**src/rtl/risc_spm_ctrl_gen.sv**
```systemverilog
// Control unit for the RISC SPM processor, with a parametrised register file.
// It runs fetch/decode/execute, traps illegal opcodes, supports HALT and waits on memory.
module risc_spm_ctrl_gen #(
    parameter int WORD_W    = 8,
    parameter int REG_SEL_W = 2,
    parameter int SEL1_W    = REG_SEL_W + 1
) (
    input  logic                      clk,
    input  logic                      rst,
    input  logic [WORD_W-1:0]         instruction,
    input  logic                      zflag,
    input  logic                      mem_ready,
    output logic [2**REG_SEL_W-1:0]   load_r,
    output logic                      load_pc,
    output logic                      inc_pc,
    output logic                      load_ir,
    output logic                      load_add_r,
    output logic                      load_reg_y,
    output logic                      load_reg_z,
    output logic                      write,
    output logic [SEL1_W-1:0]         sel_bus_1_mux,
    output logic [1:0]                sel_bus_2_mux,
    output logic                      halted,
    output logic                      err
);

    localparam int NUM_REGS = 2**REG_SEL_W;

    localparam logic [SEL1_W-1:0] SEL1_PC   = SEL1_W'(NUM_REGS);
    localparam logic [1:0]        BUS2_ALU  = 2'd0;
    localparam logic [1:0]        BUS2_BUS1 = 2'd1;
    localparam logic [1:0]        BUS2_MEM  = 2'd2;

    localparam logic [3:0] OP_NOP  = 4'd0;
    localparam logic [3:0] OP_ADD  = 4'd1;
    localparam logic [3:0] OP_SUB  = 4'd2;
    localparam logic [3:0] OP_AND  = 4'd3;
    localparam logic [3:0] OP_NOT  = 4'd4;
    localparam logic [3:0] OP_RD   = 4'd5;
    localparam logic [3:0] OP_WR   = 4'd6;
    localparam logic [3:0] OP_BR   = 4'd7;
    localparam logic [3:0] OP_BRZ  = 4'd8;
    localparam logic [3:0] OP_HALT = 4'd9;

    typedef enum logic [3:0] {
        S_IDLE = 4'd0,
        S_FET1 = 4'd1,
        S_FET2 = 4'd2,
        S_DEC  = 4'd3,
        S_EX1  = 4'd4,
        S_RD1  = 4'd5,
        S_RD2  = 4'd6,
        S_WR1  = 4'd7,
        S_WR2  = 4'd8,
        S_BR1  = 4'd9,
        S_BR2  = 4'd10,
        S_HALT = 4'd11
    } state_t;

    state_t                 state_r;
    state_t                 state_next_s;
    logic                   err_r;
    logic                   set_err_s;

    logic [3:0]             opcode_s;
    logic [REG_SEL_W-1:0]   src_s;
    logic [REG_SEL_W-1:0]   dst_s;

    assign opcode_s = instruction[WORD_W-1 -: 4];
    assign src_s    = instruction[2*REG_SEL_W-1:REG_SEL_W];
    assign dst_s    = instruction[REG_SEL_W-1:0];

    // Decode a register index into a one-hot load strobe; a single bit is ever set.
    function automatic logic [NUM_REGS-1:0] reg_strobe(input logic [REG_SEL_W-1:0] idx);
        logic [NUM_REGS-1:0] vec;
        vec = '0;
        for (int i = 0; i < NUM_REGS; i++) begin
            vec[i] = (idx == REG_SEL_W'(i));
        end
        return vec;
    endfunction

    // State register with synchronous active-low reset.
    always_ff @(posedge clk) begin
        if (!rst) begin
            state_r <= S_IDLE;
        end else begin
            state_r <= state_next_s;
        end
    end

    // Sticky illegal-opcode flag, cleared only by reset.
    always_ff @(posedge clk) begin
        if (!rst) begin
            err_r <= 1'b0;
        end else if (set_err_s) begin
            err_r <= 1'b1;
        end else begin
            err_r <= err_r;
        end
    end

    assign err = err_r;

    // Next-state and decoded strobes; everything idles at 0 unless a state drives it.
    always_comb begin
        state_next_s  = state_r;
        set_err_s     = 1'b0;
        load_r        = '0;
        load_pc       = 1'b0;
        inc_pc        = 1'b0;
        load_ir       = 1'b0;
        load_add_r    = 1'b0;
        load_reg_y    = 1'b0;
        load_reg_z    = 1'b0;
        write         = 1'b0;
        sel_bus_1_mux = '0;
        sel_bus_2_mux = BUS2_ALU;
        halted        = 1'b0;

        case (state_r)
            S_IDLE: begin
                state_next_s = S_FET1;
            end
            S_FET1: begin
                sel_bus_1_mux = SEL1_PC;
                sel_bus_2_mux = BUS2_BUS1;
                load_add_r    = 1'b1;
                state_next_s  = S_FET2;
            end
            S_FET2: begin
                sel_bus_2_mux = BUS2_MEM;
                if (mem_ready) begin
                    load_ir      = 1'b1;
                    inc_pc       = 1'b1;
                    state_next_s = S_DEC;
                end else begin
                    state_next_s = S_FET2;
                end
            end
            S_DEC: begin
                case (opcode_s)
                    OP_NOP: begin
                        state_next_s = S_FET1;
                    end
                    OP_ADD, OP_SUB, OP_AND: begin
                        sel_bus_1_mux = SEL1_W'(src_s);
                        sel_bus_2_mux = BUS2_BUS1;
                        load_reg_y    = 1'b1;
                        state_next_s  = S_EX1;
                    end
                    OP_NOT: begin
                        sel_bus_1_mux = SEL1_W'(src_s);
                        sel_bus_2_mux = BUS2_ALU;
                        load_reg_z    = 1'b1;
                        load_r        = reg_strobe(dst_s);
                        state_next_s  = S_FET1;
                    end
                    OP_RD, OP_WR, OP_BR: begin
                        sel_bus_1_mux = SEL1_PC;
                        sel_bus_2_mux = BUS2_BUS1;
                        load_add_r    = 1'b1;
                        if (opcode_s == OP_RD) begin
                            state_next_s = S_RD1;
                        end else if (opcode_s == OP_WR) begin
                            state_next_s = S_WR1;
                        end else begin
                            state_next_s = S_BR1;
                        end
                    end
                    OP_BRZ: begin
                        if (zflag) begin
                            sel_bus_1_mux = SEL1_PC;
                            sel_bus_2_mux = BUS2_BUS1;
                            load_add_r    = 1'b1;
                            state_next_s  = S_BR1;
                        end else begin
                            // Not taken: step the PC over the branch-target word.
                            inc_pc       = 1'b1;
                            state_next_s = S_FET1;
                        end
                    end
                    OP_HALT: begin
                        state_next_s = S_HALT;
                    end
                    default: begin
                        set_err_s    = 1'b1;
                        state_next_s = S_HALT;
                    end
                endcase
            end
            S_EX1: begin
                sel_bus_1_mux = SEL1_W'(dst_s);
                sel_bus_2_mux = BUS2_ALU;
                load_reg_z    = 1'b1;
                load_r        = reg_strobe(dst_s);
                state_next_s  = S_FET1;
            end
            S_RD1: begin
                sel_bus_2_mux = BUS2_MEM;
                if (mem_ready) begin
                    load_add_r   = 1'b1;
                    inc_pc       = 1'b1;
                    state_next_s = S_RD2;
                end else begin
                    state_next_s = S_RD1;
                end
            end
            S_RD2: begin
                sel_bus_2_mux = BUS2_MEM;
                if (mem_ready) begin
                    load_r       = reg_strobe(dst_s);
                    state_next_s = S_FET1;
                end else begin
                    state_next_s = S_RD2;
                end
            end
            S_WR1: begin
                sel_bus_2_mux = BUS2_MEM;
                if (mem_ready) begin
                    load_add_r   = 1'b1;
                    inc_pc       = 1'b1;
                    state_next_s = S_WR2;
                end else begin
                    state_next_s = S_WR1;
                end
            end
            S_WR2: begin
                // write stays high for the whole memory handshake.
                sel_bus_1_mux = SEL1_W'(src_s);
                write         = 1'b1;
                if (mem_ready) begin
                    state_next_s = S_FET1;
                end else begin
                    state_next_s = S_WR2;
                end
            end
            S_BR1: begin
                sel_bus_2_mux = BUS2_MEM;
                if (mem_ready) begin
                    load_add_r   = 1'b1;
                    state_next_s = S_BR2;
                end else begin
                    state_next_s = S_BR1;
                end
            end
            S_BR2: begin
                sel_bus_2_mux = BUS2_MEM;
                if (mem_ready) begin
                    load_pc      = 1'b1;
                    state_next_s = S_FET1;
                end else begin
                    state_next_s = S_BR2;
                end
            end
            S_HALT: begin
                halted       = 1'b1;
                state_next_s = S_HALT;
            end
            default: begin
                state_next_s = S_IDLE;
            end
        endcase
    end

endmodule

```
**config.mk**
```make
export PLATFORM = ihp-sg13g2
export DESIGN_NAME = risc_spm_ctrl_gen
export DESIGN_NICKNAME = d
export VERILOG_FILES = /design/src/rtl/risc_spm_ctrl_gen.sv
export SDC_FILE = /design/constraint.sdc
export NUM_CORES = 1
export LEC_CHECK = 0
export BUFFER_PORTS_ARGS = -buffer_cell sg13g2_buf_2
export CAP_MARGIN = 20
export CORE_AREA = 20 20 83 86
export CTS_BUF_LIST = sg13g2_buf_4
export DETAILED_ROUTE_END_ITERATION = 8
export DIE_AREA = 0 0 103 106
export GPL_TIMING_DRIVEN = 0
export SLEW_MARGIN = 20
export SYNTH_ARGS = -nofsm -noshare
export SYNTH_HDL_FRONTEND = slang
export SYNTH_SLANG_ARGS = --single-unit
```
**constraint.sdc**
```tcl
create_clock -name clk -period 0.9 [get_ports clk]
set_clock_uncertainty 0.05 [all_clocks]
set_input_delay 0.045 -clock clk [delete_from_list [all_inputs] [get_ports clk]]
set_output_delay 0.045 -clock clk [all_outputs]
set_load 0.01 [all_outputs]
```
**Word level (Yosys, flattened, before mapping)**

Cells that the tools add are included.

- Eq/ne operators: 23
- Reductions and logical operators: 13
- Muxes and demuxes: 38

Operator list:

| cell | count |
|---|---|
| one-hot mux 4 bit (11 select lines) | 1 |
| == test 4 x 3 -> 1 bit (second input constant) | 8 |
| two-way mux 4 bit | 8 |
| == test 4 bit (second input constant) | 6 |
| == test 4 x 2 -> 1 bit (second input constant) | 4 |
| one-hot mux 4 bit (4 select lines) | 1 |
| two-way mux 1 bit | 15 |
| one-hot mux 3 bit (4 select lines) | 1 |
| one-hot mux 4 bit (3 select lines) | 1 |
| OR reduction 3 bit | 4 |
| OR reduction 6 bit | 2 |
| OR reduction 10 bit | 1 |
| one-hot mux 3 bit (3 select lines) | 1 |
| == test 4 x 1 -> 1 bit (second input constant) | 2 |
| zero test 4 bit | 2 |
| one-hot mux 1 bit (2 select lines) | 4 |
| two-way mux 3 bit | 2 |
| one-hot mux 2 bit (3 select lines) | 1 |
| == test 2 bit (second input constant) | 2 |
| two-way mux 2 bit | 2 |
| OR reduction 2 bit | 2 |
| OR reduction 4 bit | 1 |
| one-hot mux 1 bit (3 select lines) | 1 |
| == test 2 x 1 -> 1 bit (second input constant) | 1 |
| zero test 2 bit | 1 |

- Output and inout bits: 18
- Word-level logic and storage cells: 76
- Bits of input ports: 12
- Flip-flop bits (word level): 5

**Logic depth before layout (Yosys ltp)**

Gate-level depths: netlist (run 1).

- Depth in word-level cells: 5
- Gate-level depth with buffers: 6
- Gate-level depth less buffers: 5

**Worst setup path before layout (run 1)**

Ideal clock, no wire load.

- Path kind: flip-flop to output port
- Start point: register state_r[0]
- End point: output port load_r[0]
- Data required time: 805 ps
- Path buffers: 0
- Stages on the path, launching flop included: 6
- Path slack: 26 ps
- Arrival: 779 ps
- Path through: dfrbpq_1 nand2_2 nand2b_2 nor2_2 a221oi_1 nor3_1

- Cells in the longest elaborated chain, start to end: 2
- Elaborated cells on any way between the ends: 4
- Classes of those cells: eq/ne (3); mux (1)

Ends and longest elaborated chain:

| what | RTL line | RTL |
|---|---|---|
| from (decl) | 60 | `state_t state_r;` |
| from (signal assigned) | 88 | `state_r <= state_next_s;` |
| == test 4 x 3 -> 1 bit / == test 4 x 2 -> 1 bit (equally long branches) | 121 | `case (state_r)` |
| one-hot mux 4 bit (3 select lines) * | 121 |  |
| to (decl) | 13 | `output logic [2**REG_SEL_W-1:0] load_r,` |

Every way passes the cells marked *; elsewhere a longest branch is shown, timed or not.

**Worst setup path after layout (run 1)**

- Start point: register state_r[3]
- End point: output port load_r[0]

The elaborated chain is that of the path after synthesis.

==> flow_summary.json, run 1 <==
{
  "outcome": "finished with violations",
  "violations": "setup timing",
  "drt_wl_total_um": 4230,
  "cp.arrival_ns": 1.10,
  "clock_power_share": 0.195,
  "power_switching_uw": 291,
  "drtAntennaViolNets": 0,
  "power_density_mw_per_mm2": 431,
  "crit_type": "register to output pin",
  "grt_max_degree": 9,
  "die_area_sq_mm": 0.0109,
  "ys_seq_area_frac": 0.194,
  "swShare": 0.301,
  "grt.total_usage": 0.0532,
  "synth_top_area_frac": 0.194,
  "instances_no_fill": 183,
  "synth_cells": 111,
  "viasPerCell": 5.80,
  "fillers": 201,
  "min_path_type": "input pin to register",
  "cts_tree": "built",
  "finalMaxSlewViolations": 0,
  "ff2ff_path_depth": 8,
  "reg2reg_slack_ns": -0.17,
  "cp_max_fo": 4,
  "first_pass_iters": 4,
  "synth_seq_cells": 5,
  "fp.coreArea_sq_mm": 0.00377,
  "start_util": 0.335,
  "place.gp.congestion": 0.528,
  "syn_area_per_cell_sq_um": 11.4,
  "required_ns": 0.81,
  "timing.rr.start": "state_r[3]",
  "relSlewSlack": 0.916,
  "drive_gt1_frac": 0.514,
  "post-place-ws_ns": -0.302,
  "grt_antenna_before_repair": 0,
  "dp.cells": 149,
  "post-route-period-util": 1.33,
  "htree_levels": 1,
  "grt_pass1_wl_um": 6490,
  "p_int_uw": 676,
  "rows": 16,
  "grt_setup_unrepaired": "yes",
  "clkSlewWorstSetupHoldPaths_ns": 0.03,
  "fanout_violations": 0,
  "vias": 1062,
  "max-clock-path-buffers": 2,
  "ys_types": 28,
  "diodes": 0,
  "mappedNetlistArea_sq_mm": 0.00126,
  "hold_viol": 0,
  "fin_hold_ws_ns": 0.138,
  "n_tap_cell": 0,
  "r2r-end": "state_r[1]",
  "area_growth_pct": 77.7,
  "start_kind": "register",
  "yosysTopAreaCell": "dfrbpq_1",
  "drc": 0,
  "cp-end-kind": "output pin",
  "cts_sinks": 5,
  "hold_end": "state_r[3]",
  "ios": 30,
  "final-setup-viol-count": 22,
  "ys_top_cells_by_count": "o21ai_1, nor2_1, a21oi_1, inv_1, nand2_1",
  "cts-root-buf": "buf_4",
  "p_leak_uw": 0.119,
  "min_from": "mem_ready",
  "fin_crit_ns": 1.19,
  "dp.final_hpwl_um": 2740,
  "nNetsFinal": 196,
  "io_buffers": 27,
  "worst_slew_pin_slew_ns": 0.211,
  "clock_latency_ns": 0.16,
  "grt_overflow_total": 0,
  "first_iter_violations": 76,
  "final.setup.worst_slack_ns": -0.294,
  "synth_flop_cell": "dfrbpq_1",
  "combinationalPowerShare": 0.456,
  "seq_power_share": 0.349,
  "max_freq_mhz": 837,
  "yosysWarningCount": 1,
  "fp.dieH_um": 106,
  "numCtsBuffers": 3,
  "ir_drop_uv": 3660,
  "whs_path_depth": 4,
  "yosysMostFrequentCell": "o21ai_1",
  "drv_cap": 0,
  "routedWlPerCell_um": 23.1,
  "die_x_um": 103,
  "synth_area_leaders": "dfrbpq_1, o21ai_1, nor2_1",
  "grt_pass1_vias": 974
}
## power by group through the flow
stage | combinational (uW) | sequential (uW) | clock (uW)
after floorplan | 176 | 336 | 0
after global placement | 263 | 338 | 0
after detailed placement | 276 | 338 | 0
after CTS | 417 | 336 | 187
after global routing | 477 | 339 | 201
final | 441 | 338 | 189
## critical path, cell delays in order, from the launching register on
cell and delay, ns:
dfrbpq_2 0.19, buf_8 0.08, buf_16 0.07, nand2b_1 0.10, nor2_2 0.09, a221oi_1 0.09
buf_2 0.13, nor3_2 0.09, buf_2 0.10
## worst max-delay path by stage
stage | startpoint | end | slack [ns]
after detailed placement | state_r[2] | load_r[1] | -0.30
final | state_r[3] | load_r[0] | -0.29
after global routing | state_r[3] | load_r[0] | -0.33
after global placement | state_r[0] | load_r[0] | -0.14
after CTS | state_r[3] | load_r[1] | -0.26
after floorplan | state_r[0] | load_r[0] | 0.03
## cells by family (layout without fill, tap and decap cells)
kind of cell	Yosys count	count (layout)	synth area share
AOI/OAI and AO/OA	31	31	0.250
buffers and inverters	17	85	0.132
other	1	5	0.00575
DFF	5	5	0.194
xor gates and xnor gates	1	1	0.0115
and+or+nand+nor	56	56	0.407
## repair_timing
item,4_1_cts,5_1_grt
gates resized for setup,52,21
setup endpoints to repair,21,22
hold endpoints to repair,2,0
hold buffers,1,0
setup buffers,25,9
pin swaps,14,17
## per-layer routing
| layer | GRT usage | wire [um] | vias to the layer above |
|---|---|---|---|
| Metal4 | 0.00230 | 346 | 0 |
| Metal1 | - | - | 517 |
| Metal3 | 0.0639 | 1580 | 56 |
| Metal5 | 0 | 0 | - |
| Metal2 | 0.162 | 2300 | 489 |
## layout make-up
class	instances	area, sq um	share of cell area
Tie cell	5	36.3	0.0162
Clock buffer	3	43.5	0.0194
Clock inverter	1	5.44	0.00243
Multi-Input combinational cell	88	962	0.428
Inverter	10	72.6	0.0323
Sequential cell	5	252	0.112
Buffer	7	122	0.0542
Timing Repair Buffer	64	751	0.335
## placed cells by master, fill, tap and decap left out
cell type      instances
buf_2                 39
buf_1                 15
o21ai_1               14
buf_8                 11
nor2_2                11
inv_1                  9
a21oi_1                8
nand2_1                6
nor3_2                 6
buf_4                  6
nand2b_1               5
a221oi_1               5
tiehi                  5
nand2_2                4
nor2_1                 4
dfrbpq_2               4
nor2b_2                3
and2_1                 3
or2_1                  3
nand2b_2               2
a21o_1                 2
nor4_2                 2
nand3_1                2
a21oi_2                2
buf_16                 2
and4_1                 1
xnor2_1                1
inv_4                  1
inv_8                  1
nor2b_1                1
nor3_1                 1
and3_1                 1
or3_1                  1
dfrbpq_1               1
dlygate4sd3_1          1
## stage by stage
step	setup TNS (ns)	total power, uW	area, sq um	util
after global placement	-0.899	601	1540	0.407
after detailed placement	-2.81	614	1590	0.421
after CTS	-2.95	940	2140	0.567
after global routing	-4.76	1020	2240	0.595
final	-3.66	967	2240	0.595
after floorplan	0	512	1290	-
## sequential cells by signal, indices dropped and copies added (netlist names)
signal,flops
err,1
state_r,4
Power figures use the tool's default switching activity.
==> run 2, diff against run 1 <==
==> constraint.sdc (replaced) <==
create_clock -name clk -period 1 [get_ports clk]
set_clock_uncertainty 0.05 [all_clocks]
set_input_delay 0.05 -clock clk [delete_from_list [all_inputs] [get_ports clk]]
set_output_delay 0.05 -clock clk [all_outputs]
set_load 0.01 [all_outputs]
==> run 2 against run 1 <==
  * The run still ends with setup timing unresolved
  * Via count fell by 6.7%
  * Sequential power shrank 9.8%
  * Sequential share of layout area up 0.59 points
  * Wire length decreased by 3.7%
  * Critical path type unchanged
  * Largest cell class unchanged
==> flow_summary.json, run 2 (synthesis results as in run 1) <==
{
  "power_switching_uw": 250,
  "ff2ff_path_depth": 8,
  "grt_overflow_total": 0,
  "relSlewSlack": 0.921,
  "min_from": "rst",
  "viasPerCell": 5.57,
  "hold_viol": 0,
  "diodes": 0,
  "final_util": 0.565,
  "routedWlPerCell_um": 22.9,
  "cpPeakStageDelay_ns": 0.20,
  "io_buffers": 27,
  "hold_end": "err",
  "crit_slowest_cell": "dfrbpq_2",
  "grt_setup_unrepaired": "yes",
  "largest_reg_flops": 4,
  "start_util": 0.335,
  "clkSlewWorstSetupHoldPaths_ns": 0.03,
  "vias": 991,
  "nNetsFinal": 191,
  "fin_crit_ns": 1.18,
  "drc": 0,
  "cp-end-kind": "output pin",
  "grt_pass1_vias": 922,
  "required_ns": 0.90,
  "ios": 30,
  "drv_cap": 0,
  "die_x_um": 103,
  "fp.dieH_um": 106,
  "cp.arrival_ns": 1.08,
  "p_int_uw": 585,
  "crit_start": "state_r[2]",
  "seq_power_share": 0.365,
  "place.gp.congestion": 0.528,
  "cp_max_fo": 4,
  "crit_chain": "buf_8 > nor2_2 > nand2b_2 > nor2_2 > a221oi_1 > buf_2 > nor3_2 > buf_2",
  "clock_latency_ns": 0.16,
  "cts_sinks": 5,
  "cts-root-buf": "buf_4",
  "final_cell_area_sq_mm": 0.00213,
  "regMostFlops": "state_r",
  "post-place-ws_ns": -0.207,
  "drtAntennaViolNets": 0,
  "r2r-end": "state_r[1]",
  "fanout_violations": 0,
  "grt_antenna_before_repair": 0,
  "worst_slew_pin_slew_ns": 0.198,
  "violations": "setup timing",
  "total_power_uw": 835,
  "clock_power_share": 0.203,
  "start_kind": "register",
  "post-route-period-util": 1.18,
  "grt.total_usage": 0.0486,
  "drive_gt1_frac": 0.455,
  "power_density_mw_per_mm2": 392,
  "finalMaxSlewViolations": 0,
  "grt_max_degree": 9,
  "ir_drop_uv": 4800,
  "place_area_sq_mm": 0.00159,
  "max_freq_mhz": 844,
  "final.setup.worst_slack_ns": -0.185,
  "n_tap_cell": 0,
  "drt_wl_total_um": 4070,
  "area_growth_pct": 68.8,
  "first_iter_violations": 51,
  "timing.rr.start": "state_r[2]",
  "outcome": "finished with violations",
  "combinationalPowerShare": 0.432,
  "numCtsBuffers": 3,
  "die_area_sq_mm": 0.0109,
  "fp.coreArea_sq_mm": 0.00377,
  "swShare": 0.300,
  "max-clock-path-buffers": 2,
  "p_leak_uw": 0.121,
  "cts_tree": "built",
  "crit_type": "register to output pin",
  "mostFrequentLayoutCell": "buf_2",
  "final-setup-viol-count": 13,
  "grt_pass1_wl_um": 5930,
  "first_pass_iters": 4,
  "mostFrequentLayoutCells": "buf_2, buf_1, o21ai_1",
  "min_path_type": "input pin to register",
  "reg2reg_slack_ns": -0.04,
  "whs_path_depth": 3,
  "htree_levels": 1,
  "rows": 16,
  "dp.final_hpwl_um": 2740
}
==> run 2: power by group through the flow <==
stage               Sequential (uW)  Combinational (uW)  Clock [uW]
finish                          305                 361         169
global route                    305                 391         183
CTS                             300                 299         168
detailed placement              304                 249           0
global placement                304                 236           0
floorplan                       302                 158           0
==> run 2: repair_timing <==
| action | in CTS | in global routing |
|---|---|---|
| endpoints found under the setup margin | 21 | 20 |
| hold buffers | 0 | 0 |
| gates resized for setup | 30 | 31 |
| setup buffers | 18 | 12 |
| pin swaps | 9 | 12 |
==> run 2: worst max-delay path, delay by kind of cell, from the launching register on <==
family | cells | cell delay, ns
buffers and inverters | 3 | 0.31
AND/OR/NAND/NOR | 4 | 0.30
flip-flops | 1 | 0.20
AO/OA/AOI/OAI | 1 | 0.10
==> run 2: metrics by stage <==
| step | cells | TNS, ns | hold WS (ns) |
|---|---|---|---|
| after detailed placement | 149 | -1.40 | 0.169 |
| after floorplan | 115 | 0 | 0.0846 |
| after global placement | 142 | -0.191 | 0.170 |
| after global routing | 178 | -2.37 | 0.00688 |
| after CTS | 169 | -1.23 | 0.00358 |
| final | 178 | -1.38 | 0.000544 |
==> run 2: final cells by class <==
type                            count  area [sq um]
Tie cell                            5          36.3
Clock buffer                        3          43.5
Fill cell                         218          1640
Timing Repair Buffer               59           650
Buffer                              7           122
Clock inverter                      1          5.44
Sequential cell                     5           252
Multi-Input combinational cell     88           943
Inverter                           10          79.8
==> run 2: worst max-delay path by stage <==
stage,to,slack (ns),cells past startpoint
finish,load_r[1],-0.18,8
detailed placement,load_r[1],-0.21,7
global route,load_r[1],-0.24,8
global placement,load_r[0],-0.05,6
floorplan,load_r[0],0.12,5
CTS,load_r[1],-0.16,8
==> run 2: layer usage <==
metal | global-route usage | up-vias | routed length (um)
Metal4 | 0 | 0 | 255
Metal5 | 0 | - | 0
Metal1 | - | 509 | -
Metal3 | 0.0583 | 40 | 1530
Metal2 | 0.151 | 442 | 2280
==> run 3, diff against run 2 <==
--- a/config.mk
+++ b/config.mk
@@ -5,10 +5,11 @@
 export SDC_FILE = /design/constraint.sdc
 export NUM_CORES = 1
 export LEC_CHECK = 0
+export ABC_AREA = 1
 export BUFFER_PORTS_ARGS = -buffer_cell sg13g2_buf_2
 export CAP_MARGIN = 20
 export CORE_AREA = 20 20 83 86
-export CTS_BUF_LIST = sg13g2_buf_4
+export CTS_BUF_LIST = sg13g2_buf_8 sg13g2_buf_16
 export DETAILED_ROUTE_END_ITERATION = 8
 export DIE_AREA = 0 0 103 106
 export GPL_TIMING_DRIVEN = 0
==> run 3 against run 2 <==
  * The run still ends with setup timing unresolved
  * Synthesized area is 11% lower
  * Power grew 26%
  * Flip-flop and latch count unchanged
  * Setup slack gained 0.12 ns
  * Clock-buffer cell count stayed put
  * Critical path type unchanged
  * Highest routed layer unchanged
==> flow_summary.json, run 3 <==
{
  "outcome": "finished with violations",
  "violations": "setup timing",
  "grt_max_degree": 7,
  "yosysTopAreaCell": "dfrbpq_1",
  "place.gp.congestion": 0.531,
  "grt.total_usage": 0.0420,
  "regMostFlops": "state_r",
  "cts_sinks": 5,
  "drt_wl_total_um": 3310,
  "ys_types": 17,
  "synth_area_leaders": "dfrbpq_1, nand2_1, nor2_1",
  "die_x_um": 103,
  "diodes": 0,
  "fp.coreArea_sq_mm": 0.00377,
  "n_tap_cell": 0,
  "synth_flop_cell": "dfrbpq_1",
  "grt_pass1_wl_um": 5180,
  "swShare": 0.308,
  "clock_latency_ns": 0.12,
  "grt_setup_unrepaired": "yes",
  "fin_hold_ws_ns": 0.0381,
  "ios": 30,
  "cts-root-buf": "buf_8",
  "cts_tree": "built",
  "drc": 0,
  "synth_cells": 111,
  "power_switching_uw": 324,
  "rows": 16,
  "syn_area_per_cell_sq_um": 10.1,
  "io_buffers": 29,
  "power_density_mw_per_mm2": 615,
  "hold_viol": 0,
  "fp.dieH_um": 106,
  "cp_max_fo": 4,
  "first_pass_iters": 4,
  "synth_top_area_frac": 0.219,
  "min_path_type": "input pin to register",
  "drtAntennaViolNets": 0,
  "drive_gt1_frac": 0.355,
  "synth_seq_cells": 5,
  "ys_seq_area_frac": 0.219,
  "required_ns": 0.90,
  "grt_pass1_vias": 874,
  "use_metal4": 0,
  "vias": 883,
  "metal2_usage": 0.107,
  "fanout_violations": 0,
  "grt.busiest_layer": "Metal2",
  "cp.arrival_ns": 0.97,
  "total_power_uw": 1050,
  "fin_crit_ns": 1.07,
  "numCtsBuffers": 3,
  "p_leak_uw": 0.135,
  "place_area_sq_mm": 0.00141,
  "max-clock-path-buffers": 2,
  "final_cell_area_sq_mm": 0.00171,
  "routedWlPerCell_um": 19.6,
  "ir_drop_uv": 6250,
  "dp.final_hpwl_um": 2570,
  "grt_antenna_before_repair": 0,
  "clkSlewWorstSetupHoldPaths_ns": 0.02,
  "relSlewSlack": 0.928,
  "p_int_uw": 727,
  "final-setup-viol-count": 9,
  "use_metal3": 0.0671,
  "drv_cap": 0,
  "seq_power_share": 0.333,
  "die_area_sq_mm": 0.0109,
  "fillers": 261,
  "mostFrequentLayoutCells": "buf_2, nand2_1, buf_1",
  "combinationalPowerShare": 0.391,
  "start_util": 0.297,
  "mappedNetlistArea_sq_mm": 0.00112,
  "max_freq_mhz": 939,
  "post-place-ws_ns": -0.0617,
  "final_util": 0.453,
  "start_kind": "register",
  "htree_levels": 1,
  "ys_top_cells_by_count": "nand2_1, nor2_1, inv_1",
  "viasPerCell": 5.22,
  "cp-end-kind": "output pin",
  "largest_reg_flops": 4,
  "finalMaxSlewViolations": 0,
  "crit_type": "register to output pin",
  "worst_slew_pin_slew_ns": 0.182,
  "first_iter_violations": 90,
  "mostFrequentLayoutCell": "buf_2",
  "post-route-period-util": 1.07,
  "grt_overflow_total": 0,
  "area_growth_pct": 52.8,
  "yosysMostFrequentCell": "nand2_1",
  "clock_power_share": 0.276,
  "final.setup.worst_slack_ns": -0.0650,
  "nNetsFinal": 182,
  "yosysWarningCount": 1
}
[run 3: final timing paths]
path / from / end / slack [ns] / cells after the start
worst max register to register: state_r[2] / state_r[2] / 0.02 / 7
worst min register to register: err / err / 0.24 / 2
worst min-delay path: rst / err / 0.04 / 3
worst max-delay path: state_r[3] / load_r[1] / -0.07 / 7
[run 3: cells by family after synthesis]
| logic type | Yosys count | synth area share |
|---|---|---|
| DFF | 5 | 0.219 |
| buffers and inverters | 14 | 0.0843 |
| AOI/OAI and AO/OA | 17 | 0.141 |
| and+or+nand+nor | 74 | 0.549 |
| other | 1 | 0.00648 |
[run 3: per-stage QoR]
step / std cells / setup TNS, ns
finish: 169 / -0.398
detailed placement: 144 / -0.259
global route: 169 / -1.36
CTS: 160 / -0.442
global placement: 144 / -0.101
floorplan: 115 / 0
[run 3: routing by layer]
metal   wire length, um  up-vias
Metal1                -      472
Metal2             1690      388
Metal3             1520       23
Metal4              102        0
Metal5                0        -
[run 3: area by class of cell]
class | instances | area [sq um] | share of cell area
multi-input cells | 91 | 833 | 0.487
clock buffers | 3 | 70.8 | 0.0414
flip-flops and latches | 5 | 252 | 0.147
repair buffers | 50 | 417 | 0.244
clock inverters | 1 | 5.44 | 0.00318
tie cells | 5 | 36.3 | 0.0212
inverters | 14 | 96.2 | 0.0562
[run 3: critical path, cell delays in order (launching register included)]
cell and delay [ns]:
dfrbpq_2 0.19, buf_1 0.08, nor2_2 0.09, nand3_1 0.12
nor2_1 0.09, nor2_2 0.09, nor3_2 0.08, buf_2 0.10
[run 3: power by group through the flow]
| stage | clock [uW] | sequential (uW) | combinational, uW |
|---|---|---|---|
| after floorplan | 0 | 341 | 209 |
| after global placement | 0 | 348 | 334 |
| after detailed placement | 0 | 349 | 340 |
| after CTS | 295 | 352 | 362 |
| after global routing | 312 | 354 | 456 |
| final | 290 | 351 | 411 |
[run 3: repair_timing]
| action | 4_1_cts | 5_1_grt |
|---|---|---|
| pin swaps | 4 | 6 |
| endpoints found under the setup margin | 11 | 16 |
| hold endpoints to repair | 0 | 0 |
| setup buffers | 13 | 11 |
| gates resized for setup | 10 | 8 |
| hold buffers | 0 | 0 |
